`config.mk`:
```
export PLATFORM = ihp-sg13g2
export DESIGN_NAME = gon_tag_sequencer_flat
export DESIGN_NICKNAME = d
export VERILOG_FILES = /design/src/rtl/gon_tag_sequencer_pkg.sv /design/src/rtl/gon_tag_sequencer_if.sv /design/src/rtl/gon_tag_sequencer_sched_table.sv /design/src/rtl/gon_tag_sequencer.sv /design/src/flat_wrapper.sv
export SDC_FILE = /design/constraint.sdc
export NUM_CORES = 1
export LEC_CHECK = 0
export ABC_CLOCK_PERIOD_IN_PS = 1600
export BUFFER_PORTS_ARGS = -buffer_cell sg13g2_buf_2
export CORE_MARGIN = 20
export CORE_UTILIZATION = 54
export CTS_BUF_LIST = sg13g2_buf_4
export DETAILED_ROUTE_END_ITERATION = 8
export PLACE_DENSITY_LB_ADDON = 0.05
export SYNTH_ARGS = -nofsm -noshare
export SYNTH_HDL_FRONTEND = slang
export SYNTH_SLANG_ARGS = --single-unit
export TNS_END_PERCENT = 100
```
`constraint.sdc`:
```
create_clock -name clk -period 1.6 [get_ports clk]
set_input_delay 0.32 -clock clk [delete_from_list [all_inputs] [get_ports clk]]
set_output_delay 0.32 -clock clk [all_outputs]
set_load 0.02 [all_outputs]
```
`src/rtl/gon_tag_sequencer_pkg.sv`:
```
// ============================================================================
// Module : gon_tag_sequencer_pkg
// Brief  : Shared types and default widths for the GON tag sequencer.
// Rev    : 1.0  initial release
// ============================================================================
`default_nettype none

package gon_tag_sequencer_pkg;

  localparam int c_data_width_def  = 64;
  localparam int c_tag_width_def   = 4;
  localparam int c_len_width_def   = 8;
  localparam int c_max_entries_def = 16;

  typedef enum logic [1:0] {
    IDLE = 2'd0,
    LOAD = 2'd1,
    SEND = 2'd2,
    FIN  = 2'd3
  } gon_seq_state_t;

  typedef struct packed {
    logic [c_tag_width_def-1:0] row_tag;
    logic [c_tag_width_def-1:0] col_tag;
    logic [c_len_width_def-1:0] len;
  } gon_sched_entry_t;

endpackage

`default_nettype wire

```
`src/rtl/gon_tag_sequencer_if.sv`:
```
// ============================================================================
// Module : gon_tag_sequencer_if
// Brief  : Upstream source handshake plus GON bus, seen from both sides.
// Rev    : 1.0  initial release
// ============================================================================
`default_nettype none

interface gon_tag_sequencer_if
  import gon_tag_sequencer_pkg::*;
#(
  parameter int DATA_WIDTH = c_data_width_def,
  parameter int TAG_WIDTH  = c_tag_width_def
);

  logic [DATA_WIDTH-1:0] src_data;
  logic                  src_valid;
  logic                  src_ready;
  logic [TAG_WIDTH-1:0]  row_tag;
  logic [TAG_WIDTH-1:0]  col_tag;
  logic [DATA_WIDTH-1:0] data_out;
  logic                  enable_out;
  logic                  ready_in;

  modport master (
    input  src_data, src_valid, ready_in,
    output src_ready, row_tag, col_tag, data_out, enable_out
  );

  modport slave (
    output src_data, src_valid, ready_in,
    input  src_ready, row_tag, col_tag, data_out, enable_out
  );

endinterface

`default_nettype wire

```
`src/rtl/gon_tag_sequencer_sched_table.sv`:
```
// ============================================================================
// Module : gon_tag_sequencer_sched_table
// Brief  : Schedule register file, one sync write port, one async read port.
// Rev    : 1.0  initial release
// ============================================================================
`default_nettype none

module gon_tag_sequencer_sched_table
  import gon_tag_sequencer_pkg::*;
#(
  parameter int  MAX_ENTRIES = c_max_entries_def,
  parameter type ENTRY_T     = gon_sched_entry_t,
  localparam int IDX_W       = $clog2(MAX_ENTRIES)
) (
  input  wire logic             clk,
  input  wire logic             i_we,
  input  wire logic [IDX_W-1:0] i_waddr,
  input  wire ENTRY_T           i_wdata,
  input  wire logic [IDX_W-1:0] i_raddr,
  output      ENTRY_T           o_rdata
);

  // Contents are deliberately not reset; software reprograms before each run.
  ENTRY_T r_mem [MAX_ENTRIES];

  always_ff @(posedge clk) begin
    if (i_we) begin
      r_mem[i_waddr] <= i_wdata;
    end
  end

  assign o_rdata = r_mem[i_raddr];

endmodule

`default_nettype wire

```
`src/rtl/gon_tag_sequencer.sv`:
```
// ============================================================================
// Module : gon_tag_sequencer
// Brief  : Walks the schedule table and streams tagged beats onto the GON.
// Rev    : 1.0  initial release
// ============================================================================
`default_nettype none

module gon_tag_sequencer
  import gon_tag_sequencer_pkg::*;
#(
  parameter int  DATA_WIDTH  = c_data_width_def,
  parameter int  TAG_WIDTH   = c_tag_width_def,
  parameter int  LEN_WIDTH   = c_len_width_def,
  parameter int  MAX_ENTRIES = c_max_entries_def,
  localparam int IDX_W       = $clog2(MAX_ENTRIES)
) (
  input  wire logic                 clk,
  input  wire logic                 reset,
  input  wire logic                 cfg_we,
  input  wire logic [IDX_W-1:0]     cfg_addr,
  input  wire logic [TAG_WIDTH-1:0] cfg_row_tag,
  input  wire logic [TAG_WIDTH-1:0] cfg_col_tag,
  input  wire logic [LEN_WIDTH-1:0] cfg_len,
  input  wire logic                 start,
  input  wire logic [IDX_W:0]       num_entries,
  output      logic                 busy,
  output      logic                 done,
  gon_tag_sequencer_if.master       bus
);

  typedef struct packed {
    logic [TAG_WIDTH-1:0] row_tag;
    logic [TAG_WIDTH-1:0] col_tag;
    logic [LEN_WIDTH-1:0] len;
  } entry_t;

  localparam logic [IDX_W:0] c_max_entries = (IDX_W+1)'(MAX_ENTRIES);

  gon_seq_state_t        r_state;
  logic [IDX_W:0]        r_idx;
  logic [IDX_W:0]        r_num;
  logic [LEN_WIDTH-1:0]  r_issue_cnt;
  logic [LEN_WIDTH-1:0]  r_accept_cnt;
  logic [TAG_WIDTH-1:0]  r_row_tag;
  logic [TAG_WIDTH-1:0]  r_col_tag;
  logic [DATA_WIDTH-1:0] r_data;
  logic                  r_enable;
  logic                  r_busy;
  logic                  r_done;

  entry_t                w_wr_entry;
  entry_t                w_rd_entry;
  logic [IDX_W:0]        w_idx_next;
  logic [IDX_W:0]        w_num_clamped;
  logic                  w_last_entry;
  logic                  w_src_ready;
  logic                  w_pop;
  logic                  w_xfer;

  assign w_wr_entry = '{row_tag: cfg_row_tag, col_tag: cfg_col_tag, len: cfg_len};

  gon_tag_sequencer_sched_table #(
    .MAX_ENTRIES (MAX_ENTRIES),
    .ENTRY_T     (entry_t)
  ) u_table (
    .clk     (clk),
    .i_we    (cfg_we && (r_state == IDLE)),
    .i_waddr (cfg_addr),
    .i_wdata (w_wr_entry),
    .i_raddr (r_idx[IDX_W-1:0]),
    .o_rdata (w_rd_entry)
  );

  assign w_idx_next    = r_idx + 1'b1;
  assign w_last_entry  = (w_idx_next >= r_num);
  assign w_num_clamped = (num_entries > c_max_entries) ? c_max_entries : num_entries;

  // Pop only when the output register is free or draining this same cycle.
  assign w_src_ready = (r_state == SEND) && (r_issue_cnt != '0) && (!r_enable || bus.ready_in);
  assign w_pop       = w_src_ready && bus.src_valid;
  assign w_xfer      = r_enable && bus.ready_in;

  always_ff @(posedge clk) begin
    if (reset) begin
      r_state      <= IDLE;
      r_idx        <= '0;
      r_num        <= '0;
      r_issue_cnt  <= '0;
      r_accept_cnt <= '0;
      r_row_tag    <= '1;
      r_col_tag    <= '1;
      r_data       <= '0;
      r_enable     <= 1'b0;
      r_busy       <= 1'b0;
      r_done       <= 1'b0;
    end else begin
      r_done <= 1'b0;
      case (r_state)
        IDLE: begin
          if (start) begin
            r_num   <= w_num_clamped;
            r_idx   <= '0;
            r_busy  <= 1'b1;
            r_state <= (w_num_clamped == '0) ? FIN : LOAD;
          end
        end
        LOAD: begin
          r_row_tag    <= w_rd_entry.row_tag;
          r_col_tag    <= w_rd_entry.col_tag;
          r_issue_cnt  <= w_rd_entry.len;
          r_accept_cnt <= w_rd_entry.len;
          if (w_rd_entry.len == '0) begin
            r_idx   <= w_idx_next;
            r_state <= w_last_entry ? FIN : LOAD;
          end else begin
            r_state <= SEND;
          end
        end
        SEND: begin
          if (w_pop) begin
            r_data      <= bus.src_data;
            r_enable    <= 1'b1;
            r_issue_cnt <= r_issue_cnt - 1'b1;
          end else if (w_xfer) begin
            r_enable <= 1'b0;
          end
          if (w_xfer) begin
            r_accept_cnt <= r_accept_cnt - 1'b1;
            if (r_accept_cnt == LEN_WIDTH'(1)) begin
              r_idx   <= w_idx_next;
              r_state <= w_last_entry ? FIN : LOAD;
            end
          end
        end
        FIN: begin
          r_done  <= 1'b1;
          r_busy  <= 1'b0;
          r_state <= IDLE;
        end
        default: r_state <= IDLE;
      endcase
    end
  end

  assign bus.src_ready  = w_src_ready;
  assign bus.row_tag    = r_row_tag;
  assign bus.col_tag    = r_col_tag;
  assign bus.data_out   = r_data;
  assign bus.enable_out = r_enable;
  assign busy           = r_busy;
  assign done           = r_done;

endmodule

`default_nettype wire
```
`src/flat_wrapper.sv`:
```
// flat-port wrapper written by rule: the top's interface ports become plain ports
module gon_tag_sequencer_flat import gon_tag_sequencer_pkg::*;
#(
  parameter int  DATA_WIDTH  = c_data_width_def,
  parameter int  TAG_WIDTH   = c_tag_width_def,
  parameter int  LEN_WIDTH   = c_len_width_def,
  parameter int  MAX_ENTRIES = c_max_entries_def,
  localparam int IDX_W       = $clog2(MAX_ENTRIES)
)
  (clk, reset, cfg_we, cfg_addr, cfg_row_tag, cfg_col_tag, cfg_len, start, num_entries, busy, done, bus_src_data, bus_src_valid, bus_ready_in, bus_src_ready, bus_row_tag, bus_col_tag, bus_data_out, bus_enable_out);
  gon_tag_sequencer_if #(.DATA_WIDTH(DATA_WIDTH), .TAG_WIDTH(TAG_WIDTH)) bus_i ();
  input  wire logic clk;
  input  wire logic reset;
  input  wire logic cfg_we;
  input  wire logic [IDX_W-1:0] cfg_addr;
  input  wire logic [TAG_WIDTH-1:0] cfg_row_tag;
  input  wire logic [TAG_WIDTH-1:0] cfg_col_tag;
  input  wire logic [LEN_WIDTH-1:0] cfg_len;
  input  wire logic start;
  input  wire logic [IDX_W:0] num_entries;
  output      logic busy;
  output      logic done;
  input wire logic [$bits(bus_i.src_data)-1:0] bus_src_data;
  input wire logic [$bits(bus_i.src_valid)-1:0] bus_src_valid;
  input wire logic [$bits(bus_i.ready_in)-1:0] bus_ready_in;
  output wire logic [$bits(bus_i.src_ready)-1:0] bus_src_ready;
  output wire logic [$bits(bus_i.row_tag)-1:0] bus_row_tag;
  output wire logic [$bits(bus_i.col_tag)-1:0] bus_col_tag;
  output wire logic [$bits(bus_i.data_out)-1:0] bus_data_out;
  output wire logic [$bits(bus_i.enable_out)-1:0] bus_enable_out;
  assign bus_i.src_data = bus_src_data;
  assign bus_i.src_valid = bus_src_valid;
  assign bus_i.ready_in = bus_ready_in;
  assign bus_src_ready = bus_i.src_ready;
  assign bus_row_tag = bus_i.row_tag;
  assign bus_col_tag = bus_i.col_tag;
  assign bus_data_out = bus_i.data_out;
  assign bus_enable_out = bus_i.enable_out;
  gon_tag_sequencer #(.DATA_WIDTH(DATA_WIDTH), .TAG_WIDTH(TAG_WIDTH), .LEN_WIDTH(LEN_WIDTH), .MAX_ENTRIES(MAX_ENTRIES)) u_core (.clk(clk), .reset(reset), .cfg_we(cfg_we), .cfg_addr(cfg_addr), .cfg_row_tag(cfg_row_tag), .cfg_col_tag(cfg_col_tag), .cfg_len(cfg_len), .start(start), .num_entries(num_entries), .busy(busy), .done(done), .bus(bus_i));
endmodule
```
## Word-level counts from Yosys, hierarchy flattened

Memory sizes are Yosys's and may differ from the RTL's. A register that Yosys moved wholly into a read port is not among the register bits.
Index checks and enable logic that the tools add are counted.

| storage, ports and cells | value |
|---|---|
| output and inout bits | 76 |
| memories | 1 |
| bits of input ports | 95 |
| bits in registers | 103 |
| word-level logic and storage cells | 75 |
| RAM bits | 256 |

Memories:

| name | depth | bits a word | rd ports | clocked after memory_dff | write ports | RTL line | source |
|---|---|---|---|---|---|---|---|
| u_core.u_table.r_mem | 16 | 16 | 1 | 1 | 1 | gon_tag_sequencer_sched_table.sv:24 | `ENTRY_T r_mem [MAX_ENTRIES];` |

| operators by class | value |
|---|---|
| eq/ne operators | 9 |
| add/subtract/negate cells | 3 |
| reduce and logical (&&, ||, !) cells | 23 |
| $lt $le $gt $ge | 2 |
| multiplexer cells | 26 |

Operators with widths:

| cell | number |
|---|---|
| $pmux 8 s2 | 2 |
| $mux 5 | 5 |
| $mux 8 | 2 |
| $sub 8x1->8 const B | 2 |
| $pmux 5 s3 | 1 |
| $mux 2 | 6 |
| $reduce_and 2->1 | 6 |
| $eq 8x1->1 const B | 1 |
| $logic_not 8->1 | 1 |
| $mux 4 | 2 |
| $pmux 2 s4 | 1 |
| $reduce_bool 8->1 | 1 |
| $mux 1 | 6 |
| $ne 2x1->1 const B | 3 |
| $reduce_bool 2->1 | 3 |
| $add 5x1->5 const B | 1 |
| $ge 5x5->1 | 1 |
| $gt 5x5->1 const B | 1 |
| $logic_and 1x1->1 | 5 |
| $logic_not 5->1 | 1 |
| $reduce_and 5->1 | 1 |
| $eq 2x2->1 const B | 2 |
| $ne 2x2->1 const B | 2 |
| $reduce_and 3->1 | 1 |
| other kinds (6) | 6 |

## Logic depth before layout (Yosys ltp)

Gate-level depths: netlist of the first run.

| depth | value |
|---|---|
| depth after elaboration | 6 |
| mapped depth | 12 |

## Modules after synthesis

Synthesis of the first run repeated with hierarchy kept, for this count alone.

| unflattened totals | value |
|---|---|
| cells, all modules | 1,311 |
| area, all modules | 31,984.5 um^2 |

By module, submodules not included:

| module | times used | area an instance (um^2) | cells an instance |
|---|---|---|---|
| gon_tag_sequencer_sched_table | 1 | 21,758.9 | 740 |
| gon_tag_sequencer | 1 | 10,225.6 | 571 |

## Worst setup path after synthesis of the first run

OpenSTA, ideal clock, no wires.

| path | value |
|---|---|
| kind | reg-to-reg |
| start | reg with a tool-made name |
| end | reg u_core.r_idx[4] |
| period minus slack after synthesis | 1.563 ns |
| cell stages (with the launch flop) | 10 |
| setup time | 0.122 ns |
| setup slack | 0.037 ns |
| arrival time | 1.442 ns |
| data required time | 1.478 ns |
| cells stage by stage | dfrbpq_1 buf_16 buf_4 mux4_1 a221oi_1 and3_2 nand4_1 buf_4 a21oi_2 mux2_1 |

RTL lines:

| element | RTL line | source |
|---|---|---|
| end signal, assigned | gon_tag_sequencer.sv:113 | `r_idx <= w_idx_next;` |
| end signal, assigned | gon_tag_sequencer.sv:130 | `r_idx <= w_idx_next;` |
| end, declared | gon_tag_sequencer.sv:40 | `logic [IDX_W:0] r_idx;` |

==> results of run 1 <==
==> worst max-delay path, stage by stage, from the launching register on <==
cell	delay, ns
dfrbpq_2	0.22
buf_8	0.09
mux2_1	0.17
o21ai_1	0.15
o21ai_1	0.09
a221oi_1	0.17
buf_2	0.13
and3_2	0.14
nand4_1	0.13
buf_4	0.12
buf_1	0.08
a21oi_2	0.06
mux2_1	0.16
==> path summary, 6_finish.rpt <==
kind                            from                 endpoint  slack (ns)
min                  bus_src_data[5]   u_core.bus.data_out[5]        0.05
max                             flop          u_core.r_idx[4]       -0.23
max reg2reg                     flop          u_core.r_idx[4]       -0.23
min reg2reg  u_core.bus.data_out[25]  u_core.bus.data_out[25]        0.30
==> synth_stat cells, types with 2 or more instances <==
cell / count
a21o_1: 12
a21oi_1: 95
a221oi_1: 7
a22oi_1: 20
and2_1: 11
and4_1: 3
buf_1: 70
buf_16: 6
buf_2: 39
buf_4: 16
buf_8: 2
dfrbpq_1: 363
inv_1: 10
mux2_1: 278
mux4_1: 62
nand2_1: 174
nand2b_1: 17
nand3_1: 15
nand3b_1: 8
nand4_1: 4
nor2_1: 48
nor2_2: 2
nor2b_1: 11
nor2b_2: 3
nor3_1: 14
nor3_2: 3
nor4_1: 2
o21ai_1: 32
or2_1: 9
or3_1: 3
or4_1: 2
==> sequential cells by signal, summed over array words and instances, names as in the netlist, named ones only <==
signal / count
u_core.u_table.r_mem: 256
u_core.bus.data_out: 64
u_core.r_accept_cnt: 8
u_core.r_issue_cnt: 8
u_core.r_idx: 5
u_core.r_num: 5
u_core.bus.col_tag: 4
u_core.bus.row_tag: 4
u_core.r_state: 2
u_core.bus.enable_out: 1
u_core.busy: 1
u_core.done: 1
==> final cells by class <==
| class | count | area [um^2] |
|---|---|---|
| Tie cell | 363 | 2630 |
| Clock buffer | 81 | 1180 |
| Sequential cell | 363 | 17800 |
| Inverter | 11 | 61.7 |
| Clock inverter | 34 | 214 |
| Multi-Input combinational cell | 842 | 11900 |
| Fill cell | 2619 | 18100 |
| Timing Repair Buffer | 415 | 4280 |
==> kinds of logic (layout without fill, tap and decap cells) <==
kind of cell | Yosys count | after routing | synth area share [%]
compound gates | 167 | 167 | 5.27
xor+xnor | 2 | 2 | 0.0934
buf+inv | 144 | 541 | 4.74
flops | 363 | 363 | 57.2
mux | 340 | 340 | 23.8
other cells | 1 | 363 | 0.0233
simple gates | 333 | 333 | 8.87
==> power by group <==
group          internal [mW]  switching [mW]
sequential              15.5           0.912
clock                   1.94            2.26
combinational           2.15            1.41
==> cell usage in the layout (no fill, tap or decap), types with 16 or more instances in the layout <==
cell type,Yosys,routed
a21oi_1,95,95
a22oi_1,20,20
buf_1,70,154
buf_2,39,209
buf_4,16,94
buf_8,2,29
dfrbpq_1,363,359
inv_1,10,30
mux2_1,278,278
mux4_1,62,62
nand2_1,174,174
nand2b_1,17,16
nor2_1,48,46
o21ai_1,32,32
tiehi,1,363
==> layer usage <==
metal	track usage [%]	share of wire (%)	vias to the layer above
Metal3	16.6	46	153
Metal4	0.0989	1.7	4
Metal1	-	-	6247
Metal2	24.1	52	5342
Metal5	0	0.012	-
==> stage by stage <==
| stage | setup TNS, ns | hold WS, ns |
|---|---|---|
| after floorplan | 0 | 0.273 |
| after detailed placement | -3.08 | 0.288 |
| after global placement | -2.27 | 0.283 |
| after global routing | -2.94 | 0.000123 |
| final | -1.89 | 0.0521 |
| after CTS | -1.83 | 0.0257 |
==> what timing repair did <==
item | CTS | global route
hold buffers | 0 | 2
endpoints found under the setup margin | 21 | 110
setup buffers | 16 | 14
resized for setup | 14 | 36
pin swaps | 12 | 12
endpoints found under the hold margin | 0 | 2
==> summary.txt, run 1 <==
CTS
  • CTS Buf Count: 81
  • CTS clk-pin slew, worst paths: 0.05 ns
  • Clk buf depth: 3
  • Clk sinks: 363
  • H-Tree Depth: 4
  • Worst-skew pair later-pin latency: 0.43 ns
  • CTS tree: done
  • Root Buffer: buf_4

Yosys
  • Yosys cell types: 40
  • Post-synth top area share: 57.2%
  • Yosys reg bits: 363
  • Seq/Total Area, Yosys: 57.2%
  • Main area contributors after synthesis: dfrbpq_1 (57%), mux2_1 (16%), mux4_1 (7.6%)
  • Top cell type by total area after synthesis: dfrbpq_1
  • Mapped Area: 31100 um^2
  • Synth Flop Type: dfrbpq_1
  • Syn Area/Cell: 23.0 um^2
  • Synth warnings: 1
  • Syn Inst Count: 1350

Drt
  • Routed wl Metal3: 27800 um
  • 1st-pass router iterations: 4
  • Via count: 11700
  • Via density: 5.57
  • Residual DRC: 0
  • Metal2 wire length: 31700 um
  • Initial DRC count: 467
  • Post-Route WL: 60600 um
  • Metal4 routed WL: 1040 um
  • Drt wl/cell: 28.7 um
  • Final ANT Viol Nets: 0

Placed design
  • Area after DPL: 36100 um^2
  • Final GP Congestion: 0.468
  • Pre-CTS WS: -0.222 ns
  • Placed instance count: 1970
  • Hpwl dp: 46400 um
  • Port-buffer cells: 170

Global route
  • GR Util All Layers: 10.0%
  • Largest net degree at the start of global routing: 17
  • Vias in the first global route: 12600
  • Initial antenna violation count: 0
  • Grt ovf: 0
  • Global-route wire length before repair: 91400 um

Worst hold path
  • WHS Path Cells: 3
  • HP Class: input port to flop

Final layout
  • Share of cells above drive strength 1: 18.0%
  • Ant diodes: 0
  • Layout Utilization: 67.8%
  • # nets final: 2172
  • Area grow syn2layout: 22.3%
  • Non-Filler Instances: 2109
  • Final instance area: 38000 um^2

Worst setup path
  • Critical path required time: 1.91 ns
  • Crit Path Category: flop to flop
  • Crit path max fanout: 6
  • FF-to-FF path depth: 12
  • WP data arrival: 2.14 ns
  • Worst Setup End Kind: flop
  • Crit path launch type: flop

Power
  • Lkg Pwr: 1360 nW
  • Post-layout total power: 24.2 mW
  • Cell Pwr Density: 635 nW/um^2
  • Peak VDD IR: 8.23 mV

Timing
  • Final slew viol count: 0
  • Fin crit share: 114%
  • Worst rel slew slack: 83.4%
  • Max-fanout violation count: 1
  • Final hold violations: 0
  • Final setup vio count: 12
  • Final Skew: 0.0254 ns
  • Achievable Freq: 546 MHz
  • Min setup slack post-route: -0.230 ns
  • Tightest Pin Transition: 0.416 ns
  • RSZ-0062 raised after global routing: true
  • Min Tclk post-route: 1.83 ns

Floorplanning
  • Tapcells: 0
  • Die ar.: 78400 um^2
  • Core ar.: 56100 um^2
  • # IOs: 171
  • DIE WIDTH: 280 um
  • # rows: 62
  • Die height: 280 um
  • Starting density of the core: 55.4%

Outcome
  • Failing checks: max-fanout violations, negative setup slack
  • Outcome: finished with violations

Job
  • Max-cap violations: 0
Note: power is estimated with default switching activity, not from simulation.
==> inputs of run 2 (changes only) <==
--- a/config.mk
+++ b/config.mk
@@ -5,10 +5,10 @@
 export SDC_FILE = /design/constraint.sdc
 export NUM_CORES = 1
 export LEC_CHECK = 0
-export ABC_CLOCK_PERIOD_IN_PS = 1600
+export ABC_CLOCK_PERIOD_IN_PS = 1700
 export BUFFER_PORTS_ARGS = -buffer_cell sg13g2_buf_2
 export CORE_MARGIN = 20
-export CORE_UTILIZATION = 54
+export CORE_UTILIZATION = 60
 export CTS_BUF_LIST = sg13g2_buf_4
 export DETAILED_ROUTE_END_ITERATION = 8
 export PLACE_DENSITY_LB_ADDON = 0.05
==> constraint.sdc (replaced) <==
create_clock -name clk -period 1.7 [get_ports clk]
set_input_delay 0.34 -clock clk [delete_from_list [all_inputs] [get_ports clk]]
set_output_delay 0.34 -clock clk [all_outputs]
set_load 0.02 [all_outputs]
==> summary.txt, run 2 (synthesized netlist as in run 1, its figures left out) <==
Worst setup path
  • Crit path max fanout: 8 (+2)
  • Critical path required time: 2.00 ns (+0.09 ns)
  • WP data arrival: 2.06 ns (-0.08 ns)
  • Worst Setup End Kind: flop
  • Crit path launch type: flop
  • CP max stage cell: dfrbpq_2
  • Max incr delay on CP: 0.27 ns (+0.05 ns)
  • Crit Path Category: flop to flop
  • Cell Chain, Critical Path: buf_4, buf_2, mux4_1, a21o_1, nor4_2, buf_1, and4_1, o21ai_1, mux2_1

Placed design
  • Port-buffer cells: 170 (unchanged)
  • Final GP Congestion: 0.610 (+30%)
  • Hpwl dp: 45800 um (-1.2%)
  • Pre-CTS WS: -0.146 ns (+0.0756 ns)

Timing
  • Final hold violations: 0 (unchanged)
  • Min Tclk post-route: 1.76 ns (-0.0750 ns)
  • Fin crit share: 103% (-11 points)
  • Tightest Pin Transition: 0.409 ns (-0.00738 ns)
  • Min setup slack post-route: -0.0551 ns (+0.175 ns)
  • RSZ-0062 raised after global routing: true
  • Worst rel slew slack: 83.7% (+0.29 points)
  • Setup_tns: -0.424 ns (+1.47 ns)
  • Final Skew: 0.0167 ns (-0.00867 ns)
  • Final setup vio count: 9 (-3)
  • Achievable Freq: 570 MHz (+4.3%)
  • Max-fanout violation count: 1 (unchanged)
  • Final slew viol count: 0 (unchanged)

Drt
  • Drt wl/cell: 28.9 um (+0.70%)
  • Final ANT Viol Nets: 0 (unchanged)
  • Via count: 11800 (+0.40%)
  • Post-Route WL: 59800 um (-1.3%)
  • Via density: 5.71 (+2.4%)
  • Residual DRC: 0 (unchanged)
  • 1st-pass router iterations: 4 (unchanged)
  • Initial DRC count: 643 (+38%)

Floorplanning
  • Die ar.: 71600 um^2 (-8.6%)
  • Die height: 268 um (-4.4%)
  • # IOs: 171 (unchanged)
  • Tapcells: 0 (unchanged)
  • Core ar.: 50600 um^2 (-9.8%)
  • DIE WIDTH: 268 um (-4.4%)
  • Starting density of the core: 61.4% (+6.0 points)
  • # rows: 59 (-4.8%)

Final layout
  • Commonest non-fill, non-tap cell in the layout: tiehi
  • Sequential cell area: 17800 um^2 (unchanged)
  • Area occupied by multi-input gates: 11900 um^2 (-0.24%)
  • Most frequent cells in the layout: tiehi (363), dfrbpq_1 (359), mux2_1 (278), buf_2 (212), nand2_1 (173)
  • Fillers: 2156 (-18%)
  • Area grow syn2layout: 20.2%
  • Ant diodes: 0 (unchanged)
  • # nets final: 2138 (-1.6%)
  • Layout Utilization: 73.8% (+6.1 points)
  • Top reg by flops: u_core.u_table.r_mem
  • Max reg flops: 256 (unchanged)
  • Share of cells above drive strength 1: 17.3% (-0.70 points)

Job
  • Max-cap violations: 0 (unchanged)

CTS
  • Clk buf depth: 3 (unchanged)
  • Root Buffer: buf_4
  • CTS clk-pin slew, worst paths: 0.05 ns (about the same)
  • CTS tree: done
  • Clk sinks: 363 (unchanged)
  • H-Tree Depth: 4 (unchanged)
  • Hold-fix buffer count after cts: 0 (unchanged)
  • CTS Buf Count: 79 (-2.5%)
  • Worst-skew pair later-pin latency: 0.43 ns (about the same)

Power
  • Net switching power figure: 4.23 mW (-7.7%)
  • Lkg Pwr: 1060 nW (-22%)
  • Cell Pwr Density: 603 nW/um^2 (-5.0%)
  • Clk pwr share: 17.1% (-0.3 points)
  • Peak VDD IR: 11.6 mV (+41%)
  • Post-layout total power: 22.6 mW (-6.6%)
  • Logic pwr share: 14.5% (-0.2 points)
  • Sw Share: 18.8% (-0.21 points)
  • Cell-internal power: 18.3 mW (-6.4%)
  • Share of power burned in registers: 68.5% (+0.6 points)

Global route
  • Initial antenna violation count: 0 (unchanged)
  • Grt ovf: 0 (unchanged)
  • Largest net degree at the start of global routing: 17 (unchanged)
  • GR Util All Layers: 10.8% (+0.72 points)
  • Global-route wire length before repair: 89900 um (-1.7%)
  • Vias in the first global route: 12300 (-2.6%)

Outcome
  • Failing checks: max-fanout violations, negative setup slack
  • Outcome: finished with violations

Worst hold path
  • Worst Min Path Start: reset
  • HP Class: input port to flop
[run 2: changes by cell type in the layout (fill, tap and decap cells not counted), moves of 4 or more]
cell	delta
buf_8	-7
buf_1	-20
buf_16	-5
inv_2	-9
nor3_2	-4
nor3_1	+4
[run 2: area by class of cell]
| cell class | count | share of cell area (%) |
|---|---|---|
| clock buffer | 81 | 3.15 |
| clock inverter | 24 | 0.379 |
| inverter | 11 | 0.170 |
| multi-input combinational | 842 | 31.7 |
| sequential | 363 | 47.6 |
| tie | 363 | 7.05 |
| timing repair buffer | 383 | 9.96 |
[run 2: what timing repair did]
action,4_1_cts,5_1_grt
gates cloned,0,0
gates resized for setup,8,17
pin swaps,8,14
setup buffers,6,10
setup endpoints to repair,17,117
[run 2: per-layer routing]
layer	vias to the layer above	track usage, %	wire length, um
Metal5	-	0	12
Metal4	3	0.0779	1350
Metal3	238	17.4	26700
Metal2	5382	26.5	31700
Metal1	6170	-	-
[run 2: path summary, 6_finish.rpt]
check / to / slack, ns / cells past startpoint
setup / recovery: u_core.r_idx[3] / -0.06 / 9
hold / removal: u_core.busy / 0.06 / 2
setup reg to reg: u_core.r_idx[3] / -0.06 / 9
hold reg to reg: u_core.bus.data_out[42] / 0.30 / 2
[run 2: power by group through the flow]
stage / logic (mW) / clock network (mW) / registers, mW
final: 3.26 / 3.85 / 15.4
after global routing: 3.54 / 4.19 / 15.6
after CTS: 3.21 / 3.85 / 15.4
after detailed placement: 3.17 / 0 / 15.6
after global placement: 3.07 / 0 / 15.5
after floorplan: 2.43 / 0 / 15.2
[run 2: through the flow]
stage               instance area, um^2  cells  hold slack, ns
detailed placement                35900   1948           0.287
finish                            37400   2067          0.0562
CTS                               37300   2059          0.0318
global placement                  35800   1946           0.284
floorplan                         33700   1712           0.273
global route                      37400   2067         0.00420
[run 2: critical path: cells and delay by family (launching register included)]
| family | cells | cell delay [ns] |
|---|---|---|
| buffers and inverters | 3 | 0.41 |
| DFF | 1 | 0.27 |
| muxes | 2 | 0.41 |
| AOI/OAI and AO/OA | 2 | 0.22 |
| and+or+nand+nor | 2 | 0.32 |
==> inputs of run 3 (changes only) <==
--- a/config.mk
+++ b/config.mk
@@ -5,6 +5,7 @@
 export SDC_FILE = /design/constraint.sdc
 export NUM_CORES = 1
 export LEC_CHECK = 0
+export ABC_AREA = 1
 export ABC_CLOCK_PERIOD_IN_PS = 1700
 export BUFFER_PORTS_ARGS = -buffer_cell sg13g2_buf_2
 export CORE_MARGIN = 20
==> summary.txt, run 3 <==
Placed design
  • Area after DPL: 36900 um^2 (+3.0%)
  • Final GP Congestion: 0.546 (-10%)
  • Hpwl dp: 51300 um (+12%)
  • Placed instance count: 2698 (+39%)
  • Port-buffer cells: 170 (unchanged)

Final layout
  • Top reg by flops: u_core.u_table.r_mem
  • Share of cells above drive strength 1: 14.4% (-2.9 points)
  • Commonest non-fill, non-tap cell in the layout: o21ai_1
  • Area grow syn2layout: 23.3%
  • Non-Filler Instances: 2868 (+39%)
  • Max reg flops: 256 (unchanged)
  • Ant diodes: 0 (unchanged)
  • Most frequent cells in the layout: o21ai_1 (391), tiehi (363), nand2_1 (360), dfrbpq_1 (358), buf_1 (240)
  • # nets final: 2936 (+37%)
  • Final instance area: 39200 um^2 (+4.9%)

Yosys
  • Synth Flop Type: dfrbpq_1
  • Syn Area/Cell: 15.6 um^2 (-32%)
  • Count leader, synth: o21ai_1
  • Yosys reg bits: 363 (unchanged)
  • Mapped Area: 31800 um^2 (+2.3%)
  • Yosys cell types: 30 (-25%)
  • Post-synth top area share: 55.9% (-1.3 points)
  • Post-synth top cells: o21ai_1 (391), nand2_1 (377), dfrbpq_1 (363)
  • Top cell type by total area after synthesis: dfrbpq_1
  • Syn Inst Count: 2035 (+51%)
  • Seq/Total Area, Yosys: 55.9% (-1.3 points)
  • Main area contributors after synthesis: dfrbpq_1 (56%), o21ai_1 (11%), nand2_1 (8.6%)
  • Synth warnings: 1 (unchanged)

Power
  • Peak VDD IR: 20.2 mV (+75%)
  • Post-layout total power: 32.0 mW (+42%)
  • Lkg Pwr: 1020 nW (-3.7%)
  • Cell Pwr Density: 815 nW/um^2 (+35%)

Worst hold path
  • Worst Min Path Start: reset
  • HP Class: input port to flop
  • WHS Path Cells: 2 (unchanged)
  • Hold Crit Endpoint: u_core.r_accept_cnt[5]

Timing
  • Final hold violations: 0 (unchanged)
  • RSZ-0062 raised after global routing: true
  • Final Skew: 0.0142 ns (-0.00259 ns)
  • Min setup slack post-route: -0.134 ns (-0.0787 ns)
  • Worst rel slew slack: 87.9% (+4.2 points)
  • Achievable Freq: 545 MHz (-4.3%)
  • Fin crit share: 108% (+4.6 points)
  • Final setup vio count: 9 (unchanged)
  • Tightest Pin Transition: 0.304 ns (-0.105 ns)
  • Final slew viol count: 0 (unchanged)
  • Min Tclk post-route: 1.83 ns (+0.0787 ns)
  • Max-fanout violation count: 1 (unchanged)

CTS
  • CTS Buf Count: 79 (unchanged)
  • CTS tree: done
  • H-Tree Depth: 4 (unchanged)
  • Clk sinks: 363 (unchanged)
  • CTS clk-pin slew, worst paths: 0.05 ns (about the same)
  • Worst-skew pair later-pin latency: 0.43 ns (about the same)
  • Root Buffer: buf_4
  • Hold-fix buffer count after cts: 0 (unchanged)
  • Clk buf depth: 3 (unchanged)

Floorplanning
  • Starting density of the core: 61.0% (-0.42 points)
  • DIE WIDTH: 270 um (+0.97%)
  • Die height: 270 um (+0.97%)
  • Die ar.: 73000 um^2 (+1.9%)
  • # IOs: 171 (unchanged)
  • Core ar.: 52100 um^2 (+3.0%)
  • # rows: 60 (+1.7%)
  • Tapcells: 0 (unchanged)

Worst setup path
  • Crit path max fanout: 4 (-4)
  • WP data arrival: 1.49 ns (-0.57 ns)
  • Worst R2R End: u_core.r_issue_cnt[7]
  • Critical path required time: 1.36 ns (-0.64 ns)
  • FF-to-FF path depth: 20 (+11)
  • Origin of the critical flop-to-flop path: u_core.r_issue_cnt[0]
  • R2R setup slack: -0.10 ns (-0.04 ns)
  • Worst Setup End Kind: output port
  • Crit path launch type: flop
  • Crit Path Category: flop to output port

Global route
  • Largest net degree at the start of global routing: 17 (unchanged)
  • Grt ovf: 0 (unchanged)
  • Vias in the first global route: 15500 (+26%)
  • Initial antenna violation count: 0 (unchanged)
  • Global-route wire length before repair: 103000 um (+15%)
  • GR Util All Layers: 11.8% (+1.1 points)

Drt
  • Post-Route WL: 68100 um (+14%)
  • 1st-pass router iterations: 5 (+1)
  • Drt wl/cell: 23.7 um (-18%)
  • Residual DRC: 0 (unchanged)
  • Via count: 15900 (+35%)
  • Initial DRC count: 950 (+48%)
  • Via density: 5.53 (-3.0%)
  • Final ANT Viol Nets: 0 (unchanged)

Outcome
  • Failing checks: max-fanout violations, negative setup slack
  • Outcome: finished with violations

Job
  • Max-cap violations: 0 (unchanged)
[run 3: cell count changes after synthesis, moves of 22 or more]
cell / delta
a21oi_1: +59
inv_1: +177
mux2_1: -278
mux4_1: -62
nand2_1: +203
nand2b_1: +97
nand3_1: +103
nand3b_1: +22
nor2_1: +24
o21ai_1: +359
[run 3: where the power goes]
part / internal (mW) / switching, mW / total, mW
registers: 16.4 / 1.31 / 17.7
clock network: 1.80 / 2.06 / 3.86
logic: 4.62 / 5.75 / 10.4
total: 22.8 / 9.11 / 32.0
[run 3: metrics by stage]
stage	utilization [%]	setup TNS (ns)	hold WS, ns	worst slack [ns]
floorplan	-	0	0.266	0.351
global placement	70.8	-0.152	0.275	-0.0262
detailed placement	70.8	-0.767	0.280	-0.122
CTS	74.2	-0.0359	0.0279	-0.0306
global route	75.2	-3.38	0.00469	-0.260
finish	75.2	-0.474	0.0645	-0.134
[run 3: how the worst max path moves through the flow]
stage                                startpoint  depth (start not counted)  slack (ns)                     to
after floorplan           u_core.r_issue_cnt[0]                         14        0.35  u_core.r_issue_cnt[3]
after global placement                     flop                         17       -0.03                   flop
after detailed placement                   flop                         17       -0.12        u_core.r_idx[1]
after CTS                 u_core.r_issue_cnt[1]                         10       -0.03          bus_src_ready
after global routing      u_core.r_issue_cnt[0]                         11       -0.26          bus_src_ready
final                     u_core.r_issue_cnt[0]                         11       -0.13          bus_src_ready
[run 3: kinds of logic (layout without fill, tap and decap cells)]
group           count (synthesis)  in the layout  synth area share, %
simple gates                  757            757                 19.5
compound gates                564            564                 16.3
flops                         363            363                 55.9
buf+inv                       338            809                 7.78
xor+xnor                       12             12                0.548
other cells                     1            363               0.0228
[run 3: area by class of cell]
| class | instances | area, um^2 |
|---|---|---|
| flip-flops and latches | 363 | 17800 |
| tie cells | 363 | 2630 |
| fillers | 2394 | 12900 |
| repair buffers | 512 | 4750 |
| multi-input cells | 1333 | 11700 |
| clock inverters | 27 | 158 |
| inverters | 189 | 1040 |
| clock buffers | 81 | 1180 |
[run 3: worst max-delay path, stage by stage (launching register included)]
cell,delay [ns]
dfrbpq_2,0.20
nor2_2,0.08
nand2_2,0.06
or2_1,0.13
nor2_2,0.07
nand3b_1,0.16
nor2_2,0.10
nor2_2,0.05
buf_1,0.07
nand2_2,0.04
inv_2,0.03
buf_8,0.07
[run 3: timing repair]
item                                   4_1_cts  5_1_grt
setup buffers                               51       27
resized for setup                           11       99
setup endpoints to repair                   20      175
pin swaps                                    6       41
endpoints found under the hold margin        0        0
[run 3: per-layer routing]
layer	GRT usage [%]	up-vias	wire (um)
Metal1	-	8213	-
Metal2	29.5	7112	35200
Metal5	0	-	76
Metal4	0.433	6	3660
Metal3	18.5	536	29200
